--- src/rtl/turbo_iter_ctrl.sv ---
// turbo_iter_ctrl: schedules dec1/dec2 half-iterations with a shared address sweep, then streams the decoded frame.
// Rev 1.0
`default_nettype none
`timescale 1ns/1ps

module turbo_iter_ctrl #(
    parameter int MAX_ITER  = 8,
    parameter int BLK_WORDS = 256,
    parameter int AW        = 8,
    parameter int TIMEOUT   = 1024
) (
    input  logic          clk,
    input  logic          rst,
    input  logic          frm_valid,
    output logic          frm_ready,
    input  logic [3:0]    iter_lim,
    output logic          dec_start,
    output logic          dec_sel,
    output logic          addr_en,
    output logic [AW-1:0] addr,
    input  logic          dec_done,
    input  logic          hard_match,
    output logic [3:0]    iter_cnt,
    output logic          out_valid,
    input  logic          out_ready,
    output logic [AW-1:0] out_addr,
    output logic          out_last,
    output logic          busy,
    output logic          err
);

    localparam int            WW        = $clog2(TIMEOUT + 1);
    localparam logic [AW-1:0] LAST_ADDR = AW'(BLK_WORDS - 1);
    localparam logic [WW-1:0] TO_LAST   = WW'(TIMEOUT - 1);

    typedef enum logic [2:0] {
        IDLE    = 3'd0,
        D1_RUN  = 3'd1,
        D1_WAIT = 3'd2,
        D2_RUN  = 3'd3,
        D2_WAIT = 3'd4,
        OUT     = 3'd5
    } state_t;

    state_t        state, state_nx;
    logic [3:0]    lim, lim_nx, lim_req, iter_nx, iter_inc;
    logic [AW-1:0] addr_nx, out_addr_nx;
    logic [WW-1:0] wait_cnt, wait_cnt_nx;
    logic          err_nx, stop_now, run_nx;

    always_comb begin
        lim_req = iter_lim;
        if (iter_lim == 4'd0) begin
            lim_req = 4'd1;
        end else if (int'(iter_lim) > MAX_ITER) begin
            lim_req = 4'(MAX_ITER);
        end
    end

    assign iter_inc = (iter_cnt == 4'hF) ? 4'hF : iter_cnt + 4'd1;
    // A match on the very first iteration has no previous decision set to compare against.
    assign stop_now = (({1'b0, iter_cnt} + 5'd1) == {1'b0, lim}) ||
                      (hard_match && (iter_cnt != 4'd0));
    assign run_nx   = (state_nx == D1_RUN) || (state_nx == D2_RUN);

    always_comb begin
        state_nx    = state;
        lim_nx      = lim;
        iter_nx     = iter_cnt;
        err_nx      = err;
        addr_nx     = addr;
        out_addr_nx = out_addr;
        wait_cnt_nx = wait_cnt;
        case (state)
            IDLE: begin
                if (frm_valid) begin
                    lim_nx   = lim_req;
                    iter_nx  = 4'd0;
                    err_nx   = 1'b0;
                    addr_nx  = '0;
                    state_nx = D1_RUN;
                end
            end
            D1_RUN, D2_RUN: begin
                if (addr == LAST_ADDR) begin
                    addr_nx     = '0;
                    wait_cnt_nx = '0;
                    state_nx    = (state == D1_RUN) ? D1_WAIT : D2_WAIT;
                end else begin
                    addr_nx = addr + 1'b1;
                end
            end
            D1_WAIT, D2_WAIT: begin
                if (dec_done) begin
                    if (state == D1_WAIT) begin
                        state_nx = D2_RUN;
                    end else begin
                        iter_nx     = iter_inc;
                        out_addr_nx = '0;
                        state_nx    = stop_now ? OUT : D1_RUN;
                    end
                end else if (wait_cnt == TO_LAST) begin
                    err_nx   = 1'b1;
                    state_nx = IDLE;
                end else begin
                    wait_cnt_nx = wait_cnt + 1'b1;
                end
            end
            OUT: begin
                if (out_ready) begin
                    if (out_addr == LAST_ADDR) begin
                        out_addr_nx = '0;
                        state_nx    = IDLE;
                    end else begin
                        out_addr_nx = out_addr + 1'b1;
                    end
                end
            end
            default: begin
                state_nx = IDLE;
            end
        endcase
    end

    // Every output is a flop loaded from next-state values, so no input reaches an output combinationally.
    always_ff @(posedge clk or negedge rst) begin
        if (!rst) begin
            state     <= IDLE;
            lim       <= 4'd1;
            iter_cnt  <= 4'd0;
            err       <= 1'b0;
            addr      <= '0;
            out_addr  <= '0;
            wait_cnt  <= '0;
            frm_ready <= 1'b1;
            busy      <= 1'b0;
            dec_start <= 1'b0;
            dec_sel   <= 1'b0;
            addr_en   <= 1'b0;
            out_valid <= 1'b0;
            out_last  <= 1'b0;
        end else begin
            state     <= state_nx;
            lim       <= lim_nx;
            iter_cnt  <= iter_nx;
            err       <= err_nx;
            addr      <= addr_nx;
            out_addr  <= out_addr_nx;
            wait_cnt  <= wait_cnt_nx;
            frm_ready <= (state_nx == IDLE);
            busy      <= (state_nx != IDLE);
            dec_start <= run_nx && (state_nx != state);
            dec_sel   <= (state_nx == D2_RUN) || (state_nx == D2_WAIT);
            addr_en   <= run_nx;
            out_valid <= (state_nx == OUT);
            out_last  <= (state_nx == OUT) && (out_addr_nx == LAST_ADDR);
        end
    end

endmodule

`default_nettype wire

--- config.mk ---
export PLATFORM = ihp-sg13g2
export DESIGN_NAME = turbo_iter_ctrl
export DESIGN_NICKNAME = d
export VERILOG_FILES = /design/src/rtl/turbo_iter_ctrl.sv
export SDC_FILE = /design/constraint.sdc
export NUM_CORES = 1
export LEC_CHECK = 0
export BUFFER_PORTS_ARGS = -buffer_cell sg13g2_buf_2
export CAP_MARGIN = 20
export CORE_ASPECT_RATIO = 0.8
export CORE_MARGIN = 22
export CORE_UTILIZATION = 60
export CTS_CLUSTER_SIZE = 6
export DETAILED_ROUTE_END_ITERATION = 10
export PLACE_DENSITY = 0.85
export SLEW_MARGIN = 20
export SYNTH_ARGS = -nofsm -noshare
export SYNTH_HDL_FRONTEND = slang
export SYNTH_SLANG_ARGS = --single-unit
--- constraint.sdc ---
create_clock -name clk -period 2.9 [get_ports clk]
set_clock_uncertainty 0.05 [all_clocks]
set_input_delay 0.58 -clock clk [delete_from_list [all_inputs] [get_ports clk]]
set_output_delay 0.58 -clock clk [all_outputs]
set_load 0.1 [all_outputs]
--- ihp-sg13g2_excerpts/config.mk ---
# From ihp-sg13g2/config.mk (excerpt)
# A value set with ?= is a default, which the design's own settings replace.
export DONT_USE_CELLS += \
sg13g2_lgcp_1 \
sg13g2_sighold \
sg13g2_slgcp_1 \
sg13g2_dfrbp_2
export CORE_MARGIN ?= 17.5
export PLACE_DENSITY ?= 0.65
export MIN_ROUTING_LAYER    ?= Metal2
export MAX_ROUTING_LAYER    ?= Metal5
--- ihp-sg13g2_excerpts/tech.lef ---
# From ihp-sg13g2/lef/sg13g2_tech.lef (excerpt)
LAYER Metal1
  TYPE ROUTING ;
  DIRECTION HORIZONTAL ;
  PITCH 0.42 ;
  WIDTH 0.16 ;
END Metal1
LAYER Metal2
  TYPE ROUTING ;
  DIRECTION VERTICAL ;
  PITCH 0.48 ;
  WIDTH 0.20 ;
END Metal2
LAYER Metal3
  TYPE ROUTING ;
  DIRECTION HORIZONTAL ;
  PITCH 0.42 ;
  WIDTH 0.20 ;
END Metal3
LAYER Metal4
  TYPE ROUTING ;
  DIRECTION VERTICAL ;
  PITCH 0.48 ;
  WIDTH 0.20 ;
END Metal4
LAYER Metal5
  TYPE ROUTING ;
  DIRECTION HORIZONTAL ;
  PITCH 0.42 ;
  WIDTH 0.20 ;
END Metal5
# From ihp-sg13g2/lef/sg13g2_stdcell.lef (excerpt)
SITE CoreSite
  CLASS CORE ;
  SIZE 0.48 BY 3.78 ;
END CoreSite
--- ihp-sg13g2_excerpts/setRC.tcl ---
# From ihp-sg13g2/setRC.tcl (excerpt)
# kohm/um and pF/um, for estimates until the routed wires are extracted.
set_layer_rc -layer Metal2 -resistance 2.53519E-03 -capacitance 1.69121E-04
set_layer_rc -layer Metal3 -resistance 1.54329E-03 -capacitance 1.82832E-04
set_layer_rc -layer Metal4 -resistance 6.31424E-04 -capacitance 1.66454E-04
set_layer_rc -layer Metal5 -resistance 6.84051E-04 -capacitance 8.57431E-05
set_wire_rc -signal -resistance 2.07259E-03 -capacitance 1.73072E-04
set_wire_rc -clock -resistance 2.48603E-03 -capacitance 1.44812E-04
--- ihp-sg13g2_excerpts/cells.lib ---
/* Excerpt of the cell library that the flow read, with its values unchanged. Cells: for some kinds
   of gate, the type with the most total area after synthesis of run 1. Some cells of the worst
   setup path after synthesis of run 1 are included. Delay tables are given for some arcs of that
   path, cut to the rows and columns near its slews and loads. Where several tables fit an arc's
   edges, the slowest sets its delay; tables that set no delay on this path are left out. The other
   tables are samples, cut to their first index points. Other cells, attributes and tables are
   omitted. */
/* ihp-sg13g2/lib/sg13g2_stdcell_typ_1p20V_25C.lib */
library (sg13g2_stdcell_typ_1p20V_25C) {
  delay_model : table_lookup;
  capacitive_load_unit (1,pf);
  leakage_power_unit : "1pW";
  time_unit : "1ns";
  voltage_unit : "1V";
  nom_temperature : 25;
  nom_voltage : 1.2;
  operating_conditions (sg13g2_stdcell_typ_1p20V_25C) {
    process : 1;
    temperature : 25;
    voltage : 1.2;
  }
  lu_table_template (TIMING_DELAY_7x7ds1) {
    variable_1 : input_net_transition;
    variable_2 : total_output_net_capacitance;
  }
  power_lut_template (passive_POWER_7x1ds1) {
    variable_1 : input_transition_time;
  }
  cell (sg13g2_a21oi_1) {
    area : 9.072;
    cell_leakage_power : 114.477;
    pin (Y) {
      direction : "output";
      function : "!((A1*A2)+B1)";
      timing () {
        related_pin : "B1";
        timing_sense : negative_unate;
        timing_type : combinational;
        when : "(A1 * !A2)";
        cell_rise (TIMING_DELAY_7x7ds1) {
          index_1 ("0.0186, 0.0966");
          index_2 ("0.001, 0.0234");
          values ( \
            "0.0442518, 0.177882", \
            "0.0714742, 0.213119" \
          );
        }
      }
    }
    pin (A1) {
      direction : "input";
      capacitance : 0.00301392;
      rise_capacitance : 0.00298592;
      fall_capacitance : 0.00304192;
    }
    pin (A2) {
      direction : "input";
      capacitance : 0.00304949;
      rise_capacitance : 0.00309582;
      fall_capacitance : 0.00300316;
    }
    pin (B1) {
      direction : "input";
      capacitance : 0.00287829;
      rise_capacitance : 0.0029488;
      fall_capacitance : 0.00280779;
    }
  }
  cell (sg13g2_and2_1) {
    area : 9.072;
    pin (X) {
      direction : "output";
      function : "(A*B)";
      timing () {
        related_pin : "B";
        timing_sense : positive_unate;
        timing_type : combinational;
        cell_rise (TIMING_DELAY_7x7ds1) {
          index_1 ("0.0186, 0.0966");
          index_2 ("0.001, 0.0234");
          values ( \
            "0.0708644, 0.139707", \
            "0.101782, 0.171414" \
          );
        }
      }
    }
    pin (A) {
      direction : "input";
      capacitance : 0.00254256;
      rise_capacitance : 0.00254437;
      fall_capacitance : 0.00254074;
    }
    pin (B) {
      direction : "input";
      capacitance : 0.00253612;
      rise_capacitance : 0.0025895;
      fall_capacitance : 0.00248274;
    }
  }
  cell (sg13g2_buf_2) {
    area : 9.072;
    pin (X) {
      direction : "output";
      function : "A";
      timing () {
        related_pin : "A";
        timing_sense : positive_unate;
        timing_type : combinational;
        cell_rise (TIMING_DELAY_7x7ds1) {
          index_1 ("0.0186, 0.0966, 0.174");
          index_2 ("0.001, 0.0468, 0.078");
          values ( \
            "0.0560683, 0.126202, 0.169967", \
            "0.0935084, 0.164723, 0.20844", \
            "0.117733, 0.190429, 0.234213" \
          );
        }
      }
    }
    pin (A) {
      direction : "input";
      capacitance : 0.00261926;
      rise_capacitance : 0.002663;
      fall_capacitance : 0.00257552;
    }
  }
  cell (sg13g2_dfrbpq_1) {
    area : 48.9888;
    cell_leakage_power : 510.516;
    pin (Q) {
      direction : "output";
      function : "IQ";
    }
    pin (CLK) {
      direction : "input";
      capacitance : 0.00276968;
      rise_capacitance : 0.00296935;
      fall_capacitance : 0.00253673;
      internal_power () {
        rise_power (passive_POWER_7x1ds1) {
          index_1 ("0.0186, 0.0966, 0.174");
          values ( \
            "0.0110468, 0.0106605, 0.0106869" \
          );
        }
      }
    }
    pin (D) {
      direction : "input";
      capacitance : 0.00141962;
      rise_capacitance : 0.00140953;
      fall_capacitance : 0.00142972;
    }
    pin (RESET_B) {
      direction : "input";
      capacitance : 0.00508666;
      rise_capacitance : 0.00509659;
      fall_capacitance : 0.00507838;
    }
    ff (IQ,IQN) {
      clear : "RESET_B'";
      clocked_on : "CLK";
      next_state : "D";
    }
  }
  cell (sg13g2_mux2_1) {
    area : 18.144;
    pin (X) {
      direction : "output";
      function : "(!S*A0)+(S*A1)";
      timing () {
        related_pin : "A1";
        timing_sense : positive_unate;
        timing_type : combinational;
        cell_rise (TIMING_DELAY_7x7ds1) {
          index_1 ("0.0186, 0.0966, 0.174");
          index_2 ("0.001, 0.0234");
          values ( \
            "0.0739772, 0.147182", \
            "0.10688, 0.181721", \
            "0.128941, 0.206308" \
          );
        }
      }
    }
    pin (A0) {
      direction : "input";
      capacitance : 0.00278055;
      rise_capacitance : 0.00282301;
      fall_capacitance : 0.00273808;
    }
    pin (A1) {
      direction : "input";
      capacitance : 0.00288461;
      rise_capacitance : 0.0029269;
      fall_capacitance : 0.00284232;
    }
    pin (S) {
      direction : "input";
      capacitance : 0.00505031;
      rise_capacitance : 0.00509659;
      fall_capacitance : 0.00500403;
    }
  }
  cell (sg13g2_nand2_1) {
    area : 7.2576;
    cell_leakage_power : 81.2456;
    pin (Y) {
      direction : "output";
      function : "!(A*B)";
      timing () {
        related_pin : "B";
        timing_sense : negative_unate;
        timing_type : combinational;
        cell_fall (TIMING_DELAY_7x7ds1) {
          index_1 ("0.0186, 0.0966, 0.174");
          index_2 ("0.001, 0.0234");
          values ( \
            "0.0350609, 0.128175", \
            "0.0596944, 0.16506", \
            "0.0739712, 0.196359" \
          );
        }
      }
    }
    pin (A) {
      direction : "input";
      capacitance : 0.00288593;
      rise_capacitance : 0.00292764;
      fall_capacitance : 0.00284422;
    }
    pin (B) {
      direction : "input";
      capacitance : 0.00297812;
      rise_capacitance : 0.00309603;
      fall_capacitance : 0.0028602;
    }
  }
  cell (sg13g2_o21ai_1) {
    area : 9.072;
    cell_leakage_power : 126.64;
    pin (Y) {
      direction : "output";
      function : "!((A1+A2)*B1)";
    }
    pin (A1) {
      direction : "input";
      capacitance : 0.00337155;
      rise_capacitance : 0.00346418;
      fall_capacitance : 0.00327892;
    }
    pin (A2) {
      direction : "input";
      capacitance : 0.0033406;
      rise_capacitance : 0.00352754;
      fall_capacitance : 0.00315366;
    }
    pin (B1) {
      direction : "input";
      capacitance : 0.00320963;
      rise_capacitance : 0.00329962;
      fall_capacitance : 0.00311964;
    }
  }
}
; After elaboration in Yosys (flattened, before gate mapping)
; Cells that the tools add are included.
[word_totals]
word_cells = 97
ff_bits = 46
output_inout_bits = 28
[op_classes]
n_eq_ne = 23
reduce_logical = 21
mux = 33
n_lt_le_gt_ge = 1
add_sub_neg = 5
[op_table]
columns = operator, n
row1 = two-way mux 8 bit, 6
row2 = two-way mux 11 bit, 3
row3 = one-hot mux 8 bit (2 select lines), 2
row4 = two-way mux 3 bit, 9
row5 = "equality test 8 bit, second input constant", 3
row6 = two-way mux 4 bit, 6
row7 = one-hot mux 11 bit (2 select lines), 1
row8 = "adder 8 x 1 -> 8 bit, second input constant", 2
row9 = "inequality test 2 bit, second input constant", 7
row10 = "equality test 3 bit, second input constant", 4
row11 = one-hot mux 3 bit (4 select lines), 1
row12 = AND reduction 4 bit, 3
row13 = "adder 11 x 1 -> 11 bit, second input constant", 1
row14 = "equality test 11 x 10 -> 1 bit, second input constant", 1
row15 = "equality test 3 x 2 -> 1 bit, second input constant", 3
row16 = one-hot mux 4 bit (2 select lines), 1
row17 = "equality test 3 x 1 -> 1 bit, second input constant", 2
row18 = zero test 3 bit, 2
row19 = nonzero test 2 bit, 3
row20 = "adder 4 x 1 -> 5 bit, second input constant", 1
row21 = equality test 5 x 4 -> 1 bit, 1
row22 = "adder 4 x 1 -> 4 bit, second input constant", 1
row23 = "equality test 4 bit, second input constant", 1
row24 = "> comparator 4 bit, second input constant", 1
row25 = other kinds (10), 18

; Depth between registers and ports, before layout
; Gate-level depths: netlist of run 1.
[depth]
ltp_word = 10
mapped_depth = 9
mapped_depth_nobuf = 6

; Least setup slack after synthesis of run 1
; Ideal clock, no wire load.
[synth_timing]
path_type = input to register
start = input dec_done
end = register out_last
setup_ns = 0.139
path_slack_ns = 1.360
t_arrival_ns = 1.351
t_required_ns = 2.711
path_stages = 8
cell_sequence = buf_4 > mux2_1 > and2_1 > buf_2 > nand2_1 > a21oi_1 > nand2_1 > a221oi_1
[synth_between]
elab_chain_cells = 4
[synth_rtl]
columns = item, line_no
row1 = "start, declared", 21  ; input logic dec_done,
row2 = two-way mux 8 bit / two-way mux 3 bit (equally long branches), 94  ; if (dec_done) begin
row3 = one-hot mux 8 bit (2 select lines) / one-hot mux 3 bit (4 select lines) (equally long branches), 74  ; case (state)
row4 = equality test 8 bit / equality test 3 bit (equally long branches), 156  ; out_last <= (state_nx == OUT) && (out_addr_nx == LAST_ADDR);
row5 = logical AND 1 bit (*), 156
row6 = "end signal, assigned", 156
row7 = "end, declared", 27  ; output logic out_last,
; Mark *: on every way between the ends. The rest lies on a longest branch, timed or not.
; A chain may end at the register's enable or synchronous reset.

; Worst setup path in the final report of run 1
; Ends and elaborated chain as after synthesis.

; The excerpt's cells in the synthesized netlist of run 1
[synth_cells_by_type]
columns = lib_cell, n, total_area_um2
row1 = dfrbpq_1, 46, 2253.5
row2 = o21ai_1, 54, 489.9
row3 = a21oi_1, 28, 254.0
row4 = nand2_1, 34, 246.8
row5 = and2_1, 12, 108.9
row6 = mux2_1, 3, 54.4
row7 = buf_2, 2, 18.1
row8 = other types (27), 115, 1193.8
row9 = total, 294, 4619.4

; Slew, load and delay along the worst setup path after synthesis of run 1
; Ideal clock, no wire load.
[synth_launch]
path_type = input to register
input_arrival_ns = 0.5800
[synth_path_arcs]
columns = lib_cell, pins, edges, in_slew_ns, output_load_pF, arc_delay_ns
row1 = buf_4, A -> X, rise -> rise, 0.0000, 0.0324, 0.0864
row2 = mux2_1, A1 -> X, rise -> rise, 0.0483, 0.0026, 0.0917
row3 = and2_1, B -> X, rise -> rise, 0.0315, 0.0027, 0.0811
row4 = buf_2, A -> X, rise -> rise, 0.0260, 0.0205, 0.0896
row5 = nand2_1, B -> Y, rise -> fall, 0.0532, 0.0090, 0.0811
row6 = a21oi_1, B1 -> Y, fall -> rise, 0.0814, 0.0124, 0.1372
row7 = nand2_1, B -> Y, rise -> fall, 0.1341, 0.0058, 0.0909
row8 = a221oi_1, B1 -> Y, fall -> rise, 0.0578, 0.0014, 0.1125
[synth_path_end]
t_arrival_ns = 1.3506
t_required_ns = 2.7108
path_slack_ns = 1.3602

==> results of run 1 <==
==> through the flow <==
step | util (%) | std cells
after global placement | 66.5 | 338
after detailed placement | 66.5 | 338
final | 68.4 | 349
after floorplan | - | 294
after global routing | 68.4 | 349
after CTS | 68.4 | 349
==> power by group through the flow <==
| stage | Combinational [mW] | Clock, mW | Sequential, mW |
|---|---|---|---|
| finish | 0.521 | 0.247 | 1.13 |
| global route | 0.559 | 0.278 | 1.15 |
| CTS | 0.522 | 0.253 | 1.13 |
| detailed placement | 0.521 | 0 | 1.15 |
| global placement | 0.510 | 0 | 1.14 |
| floorplan | 0.218 | 0 | 1.34 |
==> routing by layer <==
metal   vias to the layer above  track usage [%]
Metal2                      993             15.8
Metal4                        0                0
Metal3                       45             10.7
Metal5                        -                0
Metal1                     1182                -
==> layout make-up <==
type | instances | area (um2)
clock buffers | 9 | 131
clock inverters | 2 | 10.9
repair buffers | 57 | 481
flip-flops and latches | 46 | 2250
inverters | 9 | 49.0
fillers | 389 | 2340
multi-input cells | 226 | 2140
==> logic make-up (layout without fill, tap and decap cells) <==
logic type,after synthesis,in the layout,share of synthesized area [%]
and+or+nand+nor,128,128,25.1
AOI/OAI and AO/OA,92,92,19.0
muxes,4,4,1.61
buffers and inverters,22,77,4.87
xor gates and xnor gates,2,2,0.628
DFF,46,46,48.8
==> placed cells by master (no fill, tap or decap) <==
cell,count
o21ai_1,54
dfrbpq_1,46
buf_2,37
nand2_1,34
a21oi_1,28
nor2_1,24
buf_1,20
nand3_1,13
and2_1,12
inv_1,11
nand2b_1,10
buf_4,9
nand4_1,6
nand3b_1,5
nor3_1,5
and4_1,4
a21o_1,4
nor2b_1,3
a221oi_1,3
mux2_1,3
nor3_2,2
or3_1,2
nor4_1,2
xor2_1,2
a21oi_2,2
a22oi_1,1
or2_1,1
nand2b_2,1
and4_2,1
or3_2,1
or4_1,1
mux2_2,1
and3_1,1
==> synthesized netlist by cell type (2+ instances only) <==
| library cell | count | area, um2 |
|---|---|---|
| buf_1 | 4 | 29.0 |
| inv_1 | 9 | 49.0 |
| nand2_1 | 34 | 247 |
| mux2_1 | 3 | 54.4 |
| nand2b_1 | 10 | 90.7 |
| nor3_1 | 5 | 45.4 |
| xor2_1 | 2 | 29.0 |
| buf_2 | 2 | 18.1 |
| nand3_1 | 13 | 118 |
| a221oi_1 | 3 | 43.5 |
| nand3b_1 | 5 | 63.5 |
| and2_1 | 12 | 109 |
| nor4_1 | 2 | 21.8 |
| buf_4 | 4 | 58.1 |
| a21oi_1 | 28 | 254 |
| nor2b_1 | 3 | 27.2 |
| nor3_2 | 2 | 32.7 |
| and4_1 | 4 | 58.1 |
| o21ai_1 | 54 | 490 |
| nand4_1 | 6 | 65.3 |
| buf_8 | 3 | 70.8 |
| nor2_1 | 24 | 174 |
| a21o_1 | 4 | 50.8 |
| or3_1 | 2 | 25.4 |
| dfrbpq_1 | 46 | 2250 |
| a21oi_2 | 2 | 29.0 |
==> worst max-delay path by stage <==
stage / end / cells past startpoint
2_1_floorplan: out_last$_DFF_PN0_ / 8
3_3_place_gp: out_last$_DFF_PN0_ / 8
3_5_place_dp: out_last$_DFF_PN0_ / 8
4_1_cts: out_last$_DFF_PN0_ / 8
5_1_grt: out_last$_DFF_PN0_ / 8
6_report: out_last$_DFF_PN0_ / 8
==> registers in the layout, summed over array words and instances (netlist names), 3 cells and up <==
signal and cells:
out_addr 8, addr 8, wait_cnt 11, lim 4, iter_cnt 4, state 3
==> worst register-to-register path, delay by kind of cell, from the launching register on <==
family,cells,stage delay (ns)
AO/OA/AOI/OAI,2,0.23
AND/OR/NAND/NOR,4,0.61
buffers and inverters,2,0.34
flip-flops,1,0.25
==> impl_metrics.yaml, run 1 <==
logic_synthesis:
  syn-num-nets: 304
  netlist_area_um2: 4620
  avgSynthCellArea_um2: 15.7
  synthCells: 294
  yosys_warnings: 1
  ys.flop_type: "dfrbpq_1"
  synth_cell_types: 34
  ys_ff_latch: 46
  ys_seq_area_share_pct: 48.8
critical_path:
  r2r_start: "state[0]$_DFF_PN0_"
  crit_required_ns: 2.93
  path_class: "input port to flip-flop"
  cp_slowest_cell: "a21oi_1"
  reg2reg_to: "out_last$_DFF_PN0_"
  crit_arrival_ns: 1.67
  crit_buf_inv: 2
  cpPeakStageDelay_ns: 0.17
  end_kind: "flip-flop"
  crit_fanout: 7
  critPathLaunchType: "input port"
  crit_family: "simple AND/OR/NAND/NOR gates"
  r2r_slack_ns: 1.28
  path_cells: "buf_2 > buf_1 > mux2_1 > and2_1 > nand2_1 > a21oi_1 > nand2_1 > a221oi_1"
  crit_path_frequent_cell: "nand2_1"
  crit_start: "dec_done"
  rr_worst_depth: 8
pwr:
  pwr-share-seq_pct: 59.6
  combPwrFrac_pct: 27.4
  irDropWorstVdd_mv: 4.27
  p_clk_share_pct: 13.0
  powerDensity_nw_per_um2: 375
  p_sw_uw: 596
  p_sw_share_pct: 31.3
  cellLeakagePower_nw: 167
  power_mw: 1.90
  intPower_mw: 1.31
place:
  portBuffers: 37
  hpwl_um: 6370
  dp_slack_ns: 1.04
  place_congestion: 0.505
  place_area_um2: 4920
final_layout:
  diodes: 0
  area_growth_pct: 9.66
  fin_nets: 359
  drive_gt1_share_pct: 15.5
  fin_area_um2: 5070
floorplanning:
  fp.coreArea_um2: 7400
  ioPinCount: 38
  die_h_um: 122
  die_area_um2: 17400
  num_tap_cells: 0
  initial_core_util_pct: 62.4
  rows: 20
  dieWidth_um: 142
timing:
  finalCriticalPeriod_ns: 1.64
  drv_fanout: 0
  post-route-period-util_pct: 56.5
  drv_slew: 0
  tns_ns: 0
  worstMarginPinSlew_ns: 0.416
  fin_hold_ws_ns: 0.223
  setup_ws_ns: 1.26
  fmaxAchievable_mhz: 610
  grt_setup_unrepaired: "false"
  finalHoldViolations: 0
  setup_violations: 0
  relSlewSlack_pct: 83.4
route:
  wl_metal2_um: 4320
  viasPerCell: 6.36
  drc: 0
  antenna_left: 0
  firstDrtPassIters: 4
  drt-wirelength-per-cell_um: 23.3
  metal4_length_um: 155
  drt_iter0_markers: 95
  top_layer: "Metal4"
  vias: 2220
  metal3WireLength_um: 3660
  routed_wl_um: 8140
clocking:
  cts_tree: "built"
  clk_pin_slew_ns: 0.05
  cts_buffers: 9
  cts_setup_buffers: 0
  holdBufCountCts: 0
  htreeDepth: 3
  root_buffer: "buf_4"
  cts_resized: 0
  clk_path_buf_depth: 2
  clk_latency_ns: 0.23
  cts.sinks: 46
worst_hold_path:
  whs_path_depth: 2
  hold_path_startpoint: "wait_cnt[10]$_DFFE_PN0P_"
  hold_end: "wait_cnt[10]$_DFFE_PN0P_"
  hp-class: "flip-flop to flip-flop"
grt:
  grt_pass1_vias: 2189
  track_usage_pct: 6.52
  grt_pass1_wl_um: 13100
  grt_antenna_before_repair: 0
  grt_max_degree: 9
  overflow: 0
run:
  cap_violations: 0
run_status:
  status: "completed"
No activity file was read; power rests on OpenSTA's default activity.
==> inputs of run 2 (changes only) <==
--- a/config.mk
+++ b/config.mk
@@ -9,10 +9,10 @@
 export CAP_MARGIN = 20
 export CORE_ASPECT_RATIO = 0.8
 export CORE_MARGIN = 22
-export CORE_UTILIZATION = 60
+export CORE_UTILIZATION = 57
 export CTS_CLUSTER_SIZE = 6
 export DETAILED_ROUTE_END_ITERATION = 10
-export PLACE_DENSITY = 0.85
+export PLACE_DENSITY = 0.81
 export SLEW_MARGIN = 20
 export SYNTH_ARGS = -nofsm -noshare
 export SYNTH_HDL_FRONTEND = slang
==> constraint.sdc (replaced) <==
create_clock -name clk -period 1.6 [get_ports clk]
set_clock_uncertainty 0.05 [all_clocks]
set_input_delay 0.32 -clock clk [delete_from_list [all_inputs] [get_ports clk]]
set_output_delay 0.32 -clock clk [all_outputs]
set_load 0.1 [all_outputs]
==> impl_metrics.yaml, run 2 (synthesis results as in run 1) <==
route:
  metal3WireLength_um: 3740
  routed_wl_um: 8310
  drc: 0
  top_layer: "Metal5"
  vias: 2331
  viasPerCell: 6.57
  wl_metal2_um: 4270
  drt_iter0_markers: 82
  antenna_left: 0
  metal4_length_um: 282
  drt-wirelength-per-cell_um: 23.4
  firstDrtPassIters: 5
worst_hold_path:
  hold_end: "lim[2]$_DFFE_PN0P_"
  hold_path_startpoint: "iter_lim[2]"
  whs_path_depth: 3
  hp-class: "input port to flip-flop"
final_layout:
  fin_cells: 355
  fin_area_um2: 5130
  fillers: 432
  final_cell_mix: "54 x o21ai_1, 46 x dfrbpq_1, 38 x buf_2"
  fin_util_pct: 64.4
  multi_input_area_um2: 2140
  largest-register: "wait_cnt"
  largest_reg_flops: 11
  layout_commonest_cell: "o21ai_1"
  diodes: 0
  drive_gt1_share_pct: 15.8
  fin_nets: 365
  regArea_um2: 2250
  area_growth_pct: 11.0
  reg_top3: "wait_cnt (11), addr (8), out_addr (8)"
timing:
  drv_fanout: 0
  relSlewSlack_pct: 84.5
  tns_ns: 0
  finalCriticalPeriod_ns: 1.47
  worstMarginPinSlew_ns: 0.388
  drv_slew: 0
  fmaxAchievable_mhz: 679
  finalHoldViolations: 0
  grt_setup_unrepaired: "false"
  setup_violations: 0
  post-route-period-util_pct: 92.0
grt:
  track_usage_pct: 6.46
  grt_max_degree: 9
  grt_pass1_vias: 2244
  overflow: 0
  grt_antenna_before_repair: 0
  grt_pass1_wl_um: 13500
clocking:
  cts.sinks: 46
  htreeDepth: 3
  root_buffer: "buf_4"
  cts_resized: 0
  clk_latency_ns: 0.23
  cts_setup_buffers: 0
  cts_tree: "built"
  holdBufCountCts: 0
  clk_path_buf_depth: 2
  clk_pin_slew_ns: 0.05
  cts_buffers: 9
floorplanning:
  dieWidth_um: 145
  die_area_um2: 18000
  ioPinCount: 38
  rows: 21
  initial_core_util_pct: 58.0
  die_h_um: 125
  num_tap_cells: 0
  fp.coreArea_um2: 7960
pwr:
  irDropWorstVdd_mv: 10.3
  cellLeakagePower_nw: 197
  power_mw: 3.47
  powerDensity_nw_per_um2: 677
critical_path:
  crit_fanout: 7
  path_cells: "nand4_1 > nor3_2 > nor3_2 > a21oi_2 > buf_1 > a21oi_1 > a21oi_1"
  path_class: "flip-flop to flip-flop"
  crit_family: "simple AND/OR/NAND/NOR gates"
  r2r_start: "wait_cnt[1]$_DFFE_PN0P_"
  rr_worst_depth: 7
  crit_buf_inv: 1
  critPathLaunchType: "flip-flop"
  crit_required_ns: 1.66
  reg2reg_to: "wait_cnt[6]$_DFFE_PN0P_"
  r2r_slack_ns: 0.13
  cpPeakStageDelay_ns: 0.26
  end_kind: "flip-flop"
  crit_arrival_ns: 1.53
  cp_slowest_cell: "dfrbpq_1"
run_status:
  status: "completed"
place:
  place_area_um2: 4990
  dpl.cell_count: 344
  portBuffers: 37
  hpwl_um: 6490
  place_congestion: 0.522
run:
  cap_violations: 0
run 2: stage by stage:
stage | setup slack [ns] | hold slack, ns
6_report | 0.127 | 0.211
4_1_cts | 0.168 | 0.203
3_3_place_gp | 0.182 | 0.204
3_5_place_dp | 0.140 | 0.209
2_1_floorplan | 0.0610 | 0.193
5_1_grt | 0.0272 | 0.201
run 2: final cells by class:
cell class	instances	area share [%]
Clock inverter	2	0.212
Timing Repair Buffer	63	10.6
Clock buffer	9	2.55
Multi-Input combinational cell	226	41.8
Sequential cell	46	43.9
Inverter	9	0.955
run 2: worst max path at each step:
stage | from | to | depth (start not counted)
floorplan | out_addr[5]$_DFF_PN0_ | busy$_DFF_PN0_ | 5
global placement | out_ready | frm_ready$_DFF_PN1_ | 6
detailed placement | out_ready | frm_ready$_DFF_PN1_ | 6
CTS | wait_cnt[1]$_DFFE_PN0P_ | frm_ready$_DFF_PN1_ | 5
global route | wait_cnt[1]$_DFFE_PN0P_ | addr_en$_DFF_PN0_ | 6
finish | wait_cnt[1]$_DFFE_PN0P_ | wait_cnt[6]$_DFFE_PN0P_ | 7
run 2: layer usage:
layer / up-vias / global-route usage [%]
Metal5: - / 0
Metal2: 1055 / 16.1
Metal3: 77 / 10.5
Metal1: 1197 / -
Metal4: 2 / 0
run 2: power by group:
group	internal [mW]	total [mW]	switching (mW)
sequential	1.89	2.06	0.172
combinational	0.270	0.943	0.673
clock	0.211	0.462	0.251
run 2: tightest hold or removal path, cell delays in order:
cell and delay (ns):
buf_2 0.06, nand2_1 0.03, o21ai_1 0.05
==> inputs of run 3 (changes only) <==
--- a/config.mk
+++ b/config.mk
@@ -13,6 +13,7 @@
 export CTS_CLUSTER_SIZE = 6
 export DETAILED_ROUTE_END_ITERATION = 10
 export PLACE_DENSITY = 0.81
+export SETUP_SLACK_MARGIN = 0.3
 export SLEW_MARGIN = 20
 export SYNTH_ARGS = -nofsm -noshare
 export SYNTH_HDL_FRONTEND = slang
==> impl_metrics.yaml, run 3 (synthesis results as in run 1) <==
grt:
  track_usage_pct: 6.48
  grt_max_degree: 9
  overflow: 0
  grt_pass1_wl_um: 13500
  grt_antenna_before_repair: 0
  grt_pass1_vias: 2284
final_layout:
  diodes: 0
  fin_cells: 391
  multi_input_area_um2: 2170
  largest-register: "wait_cnt"
  area_growth_pct: 18.9
  reg_top3: "wait_cnt (11), addr (8), out_addr (8)"
  drive_gt1_share_pct: 24.3
  fin_area_um2: 5490
  fin_nets: 396
  fin_util_pct: 68.9
  fillers: 390
  final_cell_mix: "54 x o21ai_1, 53 x buf_1, 44 x buf_2"
  layout_commonest_cell: "o21ai_1"
  regArea_um2: 2300
  largest_reg_flops: 11
critical_path:
  path_class: "flip-flop to flip-flop"
  r2r_start: "wait_cnt[3]$_DFFE_PN0P_"
  crit_arrival_ns: 1.43
  crit_required_ns: 1.67
  r2r_slack_ns: 0.24
  critPathLaunchType: "flip-flop"
  end_kind: "flip-flop"
  crit_fanout: 5
  rr_worst_depth: 8
  reg2reg_to: "wait_cnt[2]$_DFFE_PN0P_"
place:
  hpwl_um: 6410
  place_area_um2: 5020
  place_congestion: 0.530
  portBuffers: 37
  dp_slack_ns: 0.123
  dpl.cell_count: 346
route:
  vias: 2440
  wl_metal2_um: 4550
  viasPerCell: 6.24
  routed_wl_um: 8890
  antenna_left: 0
  metal4_length_um: 358
  drt-wirelength-per-cell_um: 22.7
  top_layer: "Metal5"
  metal3WireLength_um: 3950
  firstDrtPassIters: 4
  drc: 0
  drt_iter0_markers: 150
worst_hold_path:
  hp-class: "input port to asynchronous set/reset pin"
floorplanning:
  die_h_um: 125
  rows: 21
  die_area_um2: 18000
  num_tap_cells: 0
  dieWidth_um: 145
  initial_core_util_pct: 58.0
  fp.coreArea_um2: 7960
  ioPinCount: 38
run:
  cap_violations: 0
timing:
  fmaxAchievable_mhz: 735
  tns_ns: 0
  drv_fanout: 0
  finalCriticalPeriod_ns: 1.36
  post-route-period-util_pct: 85.0
  drv_slew: 0
  fin_hold_ws_ns: 0.209
  finalHoldViolations: 0
  relSlewSlack_pct: 86.2
  worstMarginPinSlew_ns: 0.346
  setup_violations: 0
  setup_ws_ns: 0.239
  grt_setup_unrepaired: "true"
clocking:
  cts_tree: "built"
  holdBufCountCts: 0
  htreeDepth: 3
  cts.sinks: 46
  clk_pin_slew_ns: 0.05
  clk_latency_ns: 0.24
  root_buffer: "buf_4"
  cts_buffers: 9
  clk_path_buf_depth: 2
run_status:
  status: "completed"
pwr:
  irDropWorstVdd_mv: 13.1
  power_mw: 3.58
  powerDensity_nw_per_um2: 652
  cellLeakagePower_nw: 186
==> run 3: cell count changes in the layout (fill, tap and decap cells not counted), moves of 2 or more <==
cell	delta
buf_1	+29
dfrbpq_1	-23
dfrbpq_2	+23
buf_2	+6
a21oi_1	-3
a21oi_2	+3
nor2_1	-2
nor2_2	+2
==> run 3: worst max-delay path, stage by stage, from the launching register on <==
cell and delay, ns:
dfrbpq_2 0.21, nand4_1 0.22, nor3_2 0.20, or3_1 0.18
buf_2 0.11, buf_8 0.07, a21oi_2 0.03, o21ai_1 0.10
o21ai_1 0.07
==> run 3: what timing repair did <==
action / CTS / global route
gates resized for setup: 5 / 18
pin swaps: 4 / 14
endpoints found under the setup margin: 17 / 18
hold endpoints to repair: 0 / 0
setup buffers: 7 / 22
==> run 3: per-layer routing <==
metal | GRT usage, % | vias to the layer above
Metal3 | 10.3 | 61
Metal4 | 0 | 2
Metal5 | 0 | -
Metal2 | 16.4 | 1117
Metal1 | - | 1260
==> run 3: power breakdown <==
part           internal (mW)  switching [mW]
clock                  0.245           0.256
combinational          0.292           0.697
sequential              1.92           0.173
total                   2.45            1.13
==> run 3: worst max path at each step <==
stage,start,to,slack [ns],cells past startpoint
floorplan,addr[0]$_DFFE_PN0P_,busy$_DFF_PN0_,0.27,5
finish,wait_cnt[3]$_DFFE_PN0P_,wait_cnt[2]$_DFFE_PN0P_,0.24,8
global route,wait_cnt[3]$_DFFE_PN0P_,wait_cnt[4]$_DFFE_PN0P_,0.17,7
global placement,out_ready,busy$_DFF_PN0_,0.18,6
CTS,state[2]$_DFF_PN0_,dec_sel$_DFF_PN0_,0.29,5
detailed placement,out_ready,frm_ready$_DFF_PN1_,0.12,6
==> run 3: final cells by class <==
class                           count  area share [%]
Timing Repair Buffer               94            14.5
Sequential cell                    46            41.8
Clock buffer                       14            3.04
Clock inverter                      2           0.198
Multi-Input combinational cell    226            39.6
Inverter                            9           0.892
